<file path="config.mk">
export PLATFORM = ihp-sg13g2
export DESIGN_NAME = rsa_key_setup_flat
export DESIGN_NICKNAME = d
export VERILOG_FILES = /design/src/rtl/rsa_key_setup_if.sv /design/src/rtl/rsa_key_setup.sv /design/src/flat_wrapper.sv
export SDC_FILE = /design/constraint.sdc
export NUM_CORES = 2
export LEC_CHECK = 0
export ABC_CLOCK_PERIOD_IN_PS = 16720
export BUFFER_PORTS_ARGS = -buffer_cell sg13g2_buf_2
export CORE_ASPECT_RATIO = 0.5
export CORE_UTILIZATION = 67
export DETAILED_ROUTE_END_ITERATION = 12
export GPL_ROUTABILITY_DRIVEN = 0
export GPL_TIMING_DRIVEN = 0
export PLACE_DENSITY = 0.88
export SKIP_LAST_GASP = 1
export SYNTH_ARGS = -nofsm -noshare
export SYNTH_HDL_FRONTEND = slang
export SYNTH_SLANG_ARGS = --single-unit
</file>
<file path="constraint.sdc">
create_clock -name clk -period 16.72 [get_ports clk]
set_clock_uncertainty 0.2 [all_clocks]
set_input_delay 0.836 -clock clk [delete_from_list [all_inputs] [get_ports clk]]
set_output_delay 0.836 -clock clk [all_outputs]
set_load 0.05 [all_outputs]
</file>
<file path="src/rtl/rsa_key_setup_if.sv">
// rsa_key_setup_if
//   Request/result bundle between the RSA key-setup block and its driver.
//   master : drives start, P, Q, E; observes busy, done, error, N, PHI, D
//   slave  : the key-setup block itself
//   Parameter WORD_WIDTH: width of E/N/PHI/D; P and Q are WORD_WIDTH/2 bits.
interface rsa_key_setup_if #(
    parameter int WORD_WIDTH = 32
);
    logic                      start;
    logic [WORD_WIDTH/2-1:0]   P;
    logic [WORD_WIDTH/2-1:0]   Q;
    logic [WORD_WIDTH-1:0]     E;
    logic                      busy;
    logic                      done;
    logic                      error;
    logic [WORD_WIDTH-1:0]     N;
    logic [WORD_WIDTH-1:0]     PHI;
    logic [WORD_WIDTH-1:0]     D;

    modport master (
        output start, P, Q, E,
        input  busy, done, error, N, PHI, D
    );

    modport slave (
        input  start, P, Q, E,
        output busy, done, error, N, PHI, D
    );
endinterface

</file>
<file path="src/rtl/rsa_key_setup.sv">
// rsa_key_setup
//   Computes N = P*Q, PHI = (P-1)*(Q-1) and D = E^-1 mod PHI using two
//   shift-add multipliers, then an iterative extended Euclid built from a
//   restoring divider and a shift-add multiplier.
// Ports
//   clk      : rising-edge clock
//   rst      : asynchronous active-high reset, aborts any operation
//   bus      : rsa_key_setup_if.slave (start/P/Q/E in; busy/done/error/N/PHI/D out)
// Configuration
//   RSA_KEY_INPUT_CHECK_EN : when defined, the range check also rejects
//   P==Q, even P or Q, and P or Q below 3 (N and PHI are still written).
module rsa_key_setup #(
    parameter int WORD_WIDTH = 32
) (
    input  logic                 clk,
    input  logic                 rst,
    rsa_key_setup_if.slave       bus
);
    localparam int HW = WORD_WIDTH / 2;
    localparam int CW = $clog2(WORD_WIDTH);

    typedef enum logic [2:0] {
        S_IDLE, S_MUL, S_CHK, S_DIV, S_TMUL, S_UPD, S_FIN, S_DONE
    } state_t;

    state_t                r_state, w_next;
    logic [CW-1:0]         r_cnt;
    logic [WORD_WIDTH-1:0] r_e, r_n, r_phi, r_d;
    logic                  r_err;
    // N and PHI multipliers
    logic [WORD_WIDTH-1:0] r_mc_n, r_mc_phi, r_acc_n, r_acc_phi;
    logic [HW-1:0]         r_mp_n, r_mp_phi;
    // Euclid state: remainders, signed (two's complement) coefficients
    logic [WORD_WIDTH-1:0] r_r0, r_r1, r_quo, r_rem;
    logic [WORD_WIDTH:0]   r_t0, r_t1, r_mc, r_prod;
`ifdef RSA_KEY_INPUT_CHECK_EN
    logic [HW-1:0]         r_p, r_q;
`endif

    logic                  w_busy, w_done, w_accept, w_chk_bad, w_in_bad;
    logic [HW-1:0]         w_pm1, w_qm1;
    logic [WORD_WIDTH:0]   w_trial, w_diff, w_d_fix;

    assign w_accept = bus.start && (r_state == S_IDLE || r_state == S_DONE);
    assign w_pm1    = bus.P - HW'(1);
    assign w_qm1    = bus.Q - HW'(1);

`ifdef RSA_KEY_INPUT_CHECK_EN
    assign w_in_bad = (r_p == r_q) || !r_p[0] || !r_q[0] ||
                      (r_p < HW'(3)) || (r_q < HW'(3));
`else
    assign w_in_bad = 1'b0;
`endif
    assign w_chk_bad = w_in_bad || (r_e <= WORD_WIDTH'(1)) || (r_e >= r_phi);

    // Restoring divide step: shift next dividend bit into the partial remainder
    assign w_trial = {r_rem, r_quo[WORD_WIDTH-1]};
    assign w_diff  = w_trial - {1'b0, r_r1};
    // Negative coefficient is folded back into [0, PHI)
    assign w_d_fix = r_t0[WORD_WIDTH] ? (r_t0 + {1'b0, r_phi}) : r_t0;

    always_ff @(posedge clk or posedge rst) begin
        if (rst) r_state <= S_IDLE;
        else     r_state <= w_next;
    end

    always_comb begin
        w_next = r_state;
        case (r_state)
            S_IDLE, S_DONE: if (bus.start) w_next = S_MUL;
            S_MUL:  if (r_cnt == CW'(HW)) w_next = S_CHK;
            S_CHK:  w_next = w_chk_bad ? S_DONE : S_DIV;
            S_DIV:  if (r_cnt == CW'(WORD_WIDTH - 1)) w_next = S_TMUL;
            S_TMUL: if (r_cnt == CW'(WORD_WIDTH - 1)) w_next = S_UPD;
            S_UPD:  w_next = (r_rem == '0) ? S_FIN : S_DIV;
            S_FIN:  w_next = S_DONE;
            default: w_next = S_IDLE;
        endcase
    end

    always_comb begin
        w_busy = 1'b0;
        w_done = 1'b0;
        case (r_state)
            S_IDLE: ;
            S_DONE: w_done = 1'b1;
            default: w_busy = 1'b1;
        endcase
    end

    always_ff @(posedge clk or posedge rst) begin
        if (rst) begin
            r_cnt <= '0; r_e <= '0; r_n <= '0; r_phi <= '0; r_d <= '0; r_err <= 1'b0;
            r_mc_n <= '0; r_mc_phi <= '0; r_acc_n <= '0; r_acc_phi <= '0;
            r_mp_n <= '0; r_mp_phi <= '0;
            r_r0 <= '0; r_r1 <= '0; r_quo <= '0; r_rem <= '0;
            r_t0 <= '0; r_t1 <= '0; r_mc <= '0; r_prod <= '0;
`ifdef RSA_KEY_INPUT_CHECK_EN
            r_p <= '0; r_q <= '0;
`endif
        end else begin
            case (r_state)
                S_IDLE, S_DONE: begin
                    if (w_accept) begin
                        r_e       <= bus.E;
                        r_err     <= 1'b0;
                        r_cnt     <= '0;
                        r_mc_n    <= WORD_WIDTH'(bus.P);
                        r_mp_n    <= bus.Q;
                        r_acc_n   <= '0;
                        r_mc_phi  <= {{HW{1'b0}}, w_pm1};
                        r_mp_phi  <= w_qm1;
                        r_acc_phi <= '0;
`ifdef RSA_KEY_INPUT_CHECK_EN
                        r_p       <= bus.P;
                        r_q       <= bus.Q;
`endif
                    end
                end
                S_MUL: begin
                    // HW shift-add steps, then one cycle to publish the products
                    if (r_cnt == CW'(HW)) begin
                        r_n   <= r_acc_n;
                        r_phi <= r_acc_phi;
                        r_cnt <= '0;
                    end else begin
                        if (r_mp_n[0])   r_acc_n   <= r_acc_n + r_mc_n;
                        if (r_mp_phi[0]) r_acc_phi <= r_acc_phi + r_mc_phi;
                        r_mc_n   <= r_mc_n << 1;
                        r_mc_phi <= r_mc_phi << 1;
                        r_mp_n   <= r_mp_n >> 1;
                        r_mp_phi <= r_mp_phi >> 1;
                        r_cnt    <= r_cnt + CW'(1);
                    end
                end
                S_CHK: begin
                    if (w_chk_bad) begin
                        r_err <= 1'b1;
                        r_d   <= '0;
                    end else begin
                        r_r0  <= r_phi;
                        r_r1  <= r_e;
                        r_t0  <= '0;
                        r_t1  <= {{WORD_WIDTH{1'b0}}, 1'b1};
                        r_quo <= r_phi;
                        r_rem <= '0;
                        r_cnt <= '0;
                    end
                end
                S_DIV: begin
                    if (!w_diff[WORD_WIDTH]) begin
                        r_rem <= w_diff[WORD_WIDTH-1:0];
                        r_quo <= {r_quo[WORD_WIDTH-2:0], 1'b1};
                    end else begin
                        r_rem <= w_trial[WORD_WIDTH-1:0];
                        r_quo <= {r_quo[WORD_WIDTH-2:0], 1'b0};
                    end
                    if (r_cnt == CW'(WORD_WIDTH - 1)) begin
                        r_cnt  <= '0;
                        r_mc   <= r_t1;
                        r_prod <= '0;
                    end else begin
                        r_cnt <= r_cnt + CW'(1);
                    end
                end
                S_TMUL: begin
                    // Quotient is consumed LSB-first; product wraps mod 2^(W+1)
                    if (r_quo[0]) r_prod <= r_prod + r_mc;
                    r_mc  <= r_mc << 1;
                    r_quo <= r_quo >> 1;
                    if (r_cnt == CW'(WORD_WIDTH - 1)) r_cnt <= '0;
                    else                              r_cnt <= r_cnt + CW'(1);
                end
                S_UPD: begin
                    r_r0  <= r_r1;
                    r_r1  <= r_rem;
                    r_t0  <= r_t1;
                    r_t1  <= r_t0 - r_prod;
                    r_quo <= r_r1;
                    r_rem <= '0;
                    r_cnt <= '0;
                end
                S_FIN: begin
                    if (r_r0 != WORD_WIDTH'(1)) begin
                        r_err <= 1'b1;
                        r_d   <= '0;
                    end else begin
                        r_d   <= w_d_fix[WORD_WIDTH-1:0];
                    end
                end
                default: ;
            endcase
        end
    end

    assign bus.busy  = w_busy;
    assign bus.done  = w_done;
    assign bus.error = r_err;
    assign bus.N     = r_n;
    assign bus.PHI   = r_phi;
    assign bus.D     = r_d;
endmodule

</file>
<file path="src/flat_wrapper.sv">
// flat-port wrapper written by rule: the top's interface ports become plain ports
module rsa_key_setup_flat 
#(
    parameter int WORD_WIDTH = 32
)
  (clk, rst, bus_start, bus_P, bus_Q, bus_E, bus_busy, bus_done, bus_error, bus_N, bus_PHI, bus_D);
  rsa_key_setup_if #(.WORD_WIDTH(WORD_WIDTH)) bus_i ();
  input  logic clk;
  input  logic rst;
  input wire logic [$bits(bus_i.start)-1:0] bus_start;
  input wire logic [$bits(bus_i.P)-1:0] bus_P;
  input wire logic [$bits(bus_i.Q)-1:0] bus_Q;
  input wire logic [$bits(bus_i.E)-1:0] bus_E;
  output wire logic [$bits(bus_i.busy)-1:0] bus_busy;
  output wire logic [$bits(bus_i.done)-1:0] bus_done;
  output wire logic [$bits(bus_i.error)-1:0] bus_error;
  output wire logic [$bits(bus_i.N)-1:0] bus_N;
  output wire logic [$bits(bus_i.PHI)-1:0] bus_PHI;
  output wire logic [$bits(bus_i.D)-1:0] bus_D;
  assign bus_i.start = bus_start;
  assign bus_i.P = bus_P;
  assign bus_i.Q = bus_Q;
  assign bus_i.E = bus_E;
  assign bus_busy = bus_i.busy;
  assign bus_done = bus_i.done;
  assign bus_error = bus_i.error;
  assign bus_N = bus_i.N;
  assign bus_PHI = bus_i.PHI;
  assign bus_D = bus_i.D;
  rsa_key_setup #(.WORD_WIDTH(WORD_WIDTH)) u_core (.clk(clk), .rst(rst), .bus(bus_i));
endmodule
</file>
Yosys cells after proc, flatten, opt, wreduce, memory -nomap -nowiden
Cells that the tools add are included.

RAM bits: 0. Output and inout bits: 99. Logic and storage cells: 142. Memories kept: 0. Bits in read-only memories: 0. Latch bits: 0. Bits in registers: 557.

Equality and inequality tests: 22. Order comparisons: 2. Div/mod/pow operators: 0. Bitwise gates (word level): 0. Reduce and logical (&&, ||, !) cells: 29. $mul: 0. Add/subtract/negate cells: 9. Shift-type cells: 0. Mux-type cells: 59.

Operator list (number): 32-bit 2-to-1 mux (16); 32-bit case mux with 2 select lines (7); 33-bit case mux with 2 select lines (4); 33-bit 2-to-1 mux (5); 32-bit case mux with 4 select lines (1); 32-bit adder (3); 32-bit case mux with 3 select lines (1); 16-bit 2-to-1 mux (4); 16-bit case mux with 2 select lines (2); 33-bit adder (1); 33-bit by 32-bit subtractor with 33-bit output (1); 33-bit subtractor (1); 32-bit greater-or-equal comparator (1); 32-bit by 1-bit less-or-equal comparator with 1-bit output (second input constant) (1); 32-bit logical NOT (1); 32-bit by 1-bit != test with 1-bit output (second input constant) (1); 16-bit by 1-bit subtractor with 16-bit output (second input constant) (2); 5-bit case mux with 5 select lines (1); 3-bit case mux with 7 select lines (1); 5-bit 2-to-1 mux (4); 2-bit by 1-bit != test with 1-bit output (second input constant) (10); 3-bit 2-to-1 mux (6); 4-bit AND reduction (4); 2-bit AND reduction (7); 17 further kinds (36).

Depth between registers and ports, before layout
Word-level depth: 5. Mapped depth: 26.

Worst setup path before layout
OpenSTA, ideal clock, no wires.

Kind: reg-to-reg. From: register u_core.r_phi[1], in the netlist u_core.bus.PHI[1]. To: register u_core.r_d[31], in the netlist u_core.bus.D[31]. Stages on the path, launching flop included: 26. Data arrival time: 2995 ps. Path slack: 13396 ps. Path buffers: 6. Clock period less this slack: 3324 ps. Cells stage by stage: dfrbpq_1 buf_16 a22oi_1 buf_4 nor4_2 o21ai_1 nor4_1 nor3_2 nand4_1 buf_4 a22oi_1 o21ai_1 nand4_1 nand3_1 a21o_2 buf_8 a221oi_1 or4_1 buf_8 o21ai_1 and3_2 buf_8 a21o_2 nand4_1 xnor2_1 o21ai_1.

Longest elaborated chain between the ends: 4. Elaborated cells between the ends (all ways): 8. Those cells by class: add/sub (1); order compare (1); eq/ne (1); mux (3); reduce/logical (2).

RTL lines: from (decl) (line rsa_key_setup.sv:28) `logic [WORD_WIDTH-1:0] r_e, r_n, r_phi, r_d;`; from (signal assigned) (line rsa_key_setup.sv:124) `r_phi <= r_acc_phi;`; 32-bit adder / 32-bit greater-or-equal comparator (equally long branches) (line rsa_key_setup.sv:60, rsa_key_setup.sv:54); 32-bit 2-to-1 mux / 1-bit logical OR (equally long branches) (line rsa_key_setup.sv:60, rsa_key_setup.sv:54); 32-bit 2-to-1 mux / 2-bit by 1-bit != test with 1-bit output (equally long branches); 32-bit case mux with 2 select lines / 2-bit AND reduction (equally long branches); to (signal assigned) (line rsa_key_setup.sv:188) `r_d <= w_d_fix[WORD_WIDTH-1:0];`; to (decl) (line rsa_key_setup.sv:28).

Several ways; a longest one is shown, not always the timed one. A chain may end at the register's enable or synchronous reset.

Worst setup path in the final report
From: register u_core.r_quo[31]. To: register u_core.r_rem[18].

Longest elaborated chain between the ends: 3.

RTL lines: from (decl) (line rsa_key_setup.sv:34) `logic [WORD_WIDTH-1:0] r_r0, r_r1, r_quo, r_rem;`; from (signal assigned) (line rsa_key_setup.sv:145) `r_quo <= r_phi;`; from (signal assigned) (line rsa_key_setup.sv:153) `r_quo <= {r_quo[WORD_WIDTH-2:0], 1'b1};`; from (signal assigned) (line rsa_key_setup.sv:156) `r_quo <= {r_quo[WORD_WIDTH-2:0], 1'b0};`; 33-bit by 32-bit subtractor with 33-bit output (line rsa_key_setup.sv:58) `assign w_diff = w_trial - {1'b0, r_r1};`; 32-bit 2-to-1 mux (line rsa_key_setup.sv:151) `if (!w_diff[WORD_WIDTH]) begin`; 32-bit case mux with 3 select lines (line rsa_key_setup.sv:102) `case (r_state)`; to (signal assigned) (line rsa_key_setup.sv:152) `r_rem <= w_diff[WORD_WIDTH-1:0];`; to (signal assigned) (line rsa_key_setup.sv:155) `r_rem <= w_trial[WORD_WIDTH-1:0];`; to (decl) (line rsa_key_setup.sv:34).

No other way between the ends.

==> key figures <==
Placement
  – HPWL after detailed placement: 125.9 mm
  – PortBufs: 154
  – Place WS: 13.00 ns
  – Placed cell count: between 5000 and 6000

Synthesis
  – Post-Syn Area: 65790 µm²
  – Mean Syn Cell Area: 14.27 µm²
  – Yosys top cell by area: dfrbpq_1
  – Yosys reg bits: 557
  – Synth Instances: between 4000 and 5000
  – Post-synth top flop: dfrbpq_1
  – Main area contributors after synthesis: dfrbpq_1 (41%), o21ai_1 (8.2%), nand2_1 (5.9%)
  – Synth top area share: 41.48%
  – Register area share after synthesis: 41.48%
  – Total number of yosys warnings: 1
  – Net Count, Synth: 4677
  – Unique cell type count in the Yosys netlist: 42

Clock tree
  – Clk slew on worst S/H paths: 0.03 ns
  – H-tree depth: 4
  – Worst-Skew Late Latency: 0.33 ns
  – Clock sinks: 557
  – CTS tree: built
  – CTS root buf: buf_16
  – Postcts setup bufs: 0
  – Bufs on Longest Clock Path: 3
  – CTS buffer count: 87
  – Hold buffers post-CTS: 0
  – Post-CTS sizing: 0

Floorplanning
  – # Taps: 0
  – Die boundary width: approximately 480 µm
  – I/O pins: 166
  – # rows: 58
  – CORE AREA: between 90000 and 100000 µm²
  – Starting Density: between 60% and 70%
  – Area of the die: 122700 µm²
  – Die height: between 200 and 300 µm

STA
  – Hold slack final: 0.08042 ns
  – Final Hold Fails: 0
  – Max frequency: roughly 0.26 GHz
  – Slew Limit Fails: 0
  – Final setup viols: 0
  – Worst Max-Slew Pin Slew: 0.3986 ns
  – Relative slew slack: roughly 84%
  – Setup WS post-layout: 12.87 ns
  – Final worst path period share: 23.03%
  – Setup TNS: 0 ns
  – Final min period: around 3.9 ns
  – RSZ-0062 raised after global routing: no
  – Pins over their fanout limit: 1

Setup path
  – Critical path arrival: 3.84 ns
  – Startpoint Class: register
  – Critical path capture point type: register
  – Critical path class: reg -> reg
  – Critical path data required time: about 17 ns
  – Worst reg2reg setup slack: roughly 13 ns
  – Critical-path maximum fanout: 8

Route
  – Initial DRC Count: 3777
  – DRT Wirelength: 163.1 mm
  – DR DRC count: 0
  – Via count: 36250
  – TritonRoute pass-1 iters: 6
  – Vias per inst: 7.004
  – Avg WL per Cell: 31.51 µm
  – Routed Antenna Nets: 0

Power and ir drop
  – LEAKAGE: approximately 2000 nW
  – PwrDens: between 70 and 80 nW/µm²
  – Pwr Total: approximately 5.5 mW
  – VDD IR max: 1.432 mV

Status
  – Failing checks: fanout limit
  – Outcome: finished with violations

Global route
  – Total track usage: 16.83%
  – Largest net degree at the start of global routing: 17
  – Antenna violations before repair: 0
  – First-pass GRT wire length: 245.1 mm
  – Vias in the first global route: 33180
  – Grt total ovfl: 0

Layout
  – Non-filler instance count after layout: 5175
  – ANT cells: 0
  – Share of cells above drive strength 1: 7.652%
  – FILL cells: ~4000
  – Number of nets in the layout: 5233
  – Area growth syn-to-layout: 12.30%

Hold path
  – Hold crit path type: reg -> reg

Flow run
  – Max-Cap Viols: 0
flip-flops by register name, summed over array words and instances (netlist names), 33 cells and up:
name,flops
u_core.r_t1,33
u_core.r_mc,33
u_core.r_t0,33
u_core.r_prod,33
worst max-delay path: stages, from the launching register on:
cell,delay (ns)
dfrbpq_1,0.17
buf_2,0.12
nor2b_2,0.08
a21oi_2,0.13
a21o_1,0.10
a221oi_1,0.06
buf_1,0.13
nor4_2,0.18
nor4_1,0.13
nor4_2,0.22
o21ai_1,0.15
nor4_1,0.22
nor3_2,0.11
a221oi_1,0.18
o21ai_1,0.15
a221oi_1,0.18
buf_4,0.16
a21o_2,0.09
a22oi_1,0.10
nor4_2,0.14
buf_4,0.15
buf_8,0.08
buf_1,0.16
nor2_1,0.09
xnor2_1,0.12
o21ai_1,0.13
power by group:
group          total [mW]  internal, mW  switching (mW)
Sequential           2.39          2.29          0.0972
Combinational        1.88         0.680            1.19
Clock                1.28         0.846           0.431
area by class of cell:
cell class / instances / area [µm²] / area share [%]
multi-input cells: 3185 / 31420 / 42.52
flip-flops and latches: 557 / 27290 / 36.93
plain buffers: 633 / 5810 / 7.863
clock buffers: 98 / 4424 / 5.987
repair buffers: 467 / 3669 / 4.965
inverters: 235 / 1281 / 1.734
logic make-up after synthesis:
family | synth area share [%]
AND/OR/NAND/NOR | 20.77
AO/OA/AOI/OAI | 17.92
buffers and inverters | 10.78
multiplexers | 2.568
flip-flops | 41.48
XOR/XNOR | 6.486
cells in the mapped netlist (92+ instances only):
| master | number |
|---|---|
| nor3_1 | 96 |
| inv_1 | 234 |
| buf_1 | 530 |
| mux2_1 | 92 |
| a21oi_1 | 317 |
| a221oi_1 | 101 |
| xor2_1 | 93 |
| xnor2_1 | 201 |
| nand2b_1 | 125 |
| dfrbpq_1 | 557 |
| nor2_1 | 342 |
| o21ai_1 | 598 |
| nand2_1 | 533 |
| nand3_1 | 140 |
final timing paths:
kind | depth (start not counted) | endpoint | startpoint
setup / recovery | 25 | u_core.r_rem[18] | u_core.r_quo[31]
hold / removal | 2 | u_core.bus.D[12] | u_core.bus.D[12]
setup reg to reg | 25 | u_core.r_rem[18] | u_core.r_quo[31]
hold reg to reg | 2 | u_core.bus.D[12] | u_core.bus.D[12]
max in group asynchronous | 7 | u_core.r_quo[27] | rst
min in group asynchronous | 4 | u_core.r_rem[6] | rst
layout by cell type, fill, tap and decap left out, drive strengths merged, types with 18 or more instances in the layout:
cell type,n
nor4,49
and2,73
a221oi,101
mux2,93
nand3b,18
nor3,101
or2,46
xnor2,201
nand4,31
dfrbpq,557
buf,1198
nand2b,125
inv,235
nand3,140
a21oi,322
a22oi,81
o21ai,598
a21o,84
nor2b,83
nand2,534
nor2,348
xor2,93
or3,38
per-layer routing:
| layer | GRT usage, % | vias to the layer above | wire length (µm) |
|---|---|---|---|
| Metal1 | - | 16890 | - |
| Metal2 | 41.93 | 16620 | 75100 |
| Metal3 | 24.44 | 2661 | 66480 |
| Metal4 | 2.946 | 77 | 20750 |
| Metal5 | 0.1214 | - | 745 |
stage by stage:
| stage | cell area [µm²] | utilization (%) |
|---|---|---|
| 5_1_grt | 73890 | 76.15 |
| 2_1_floorplan | 65790 | - |
| 3_5_place_dp | 69460 | 71.59 |
| 6_report | 73890 | 76.15 |
| 3_3_place_gp | 67190 | 69.25 |
| 4_1_cts | 73890 | 76.15 |
Power figures use the tool's default switching activity.
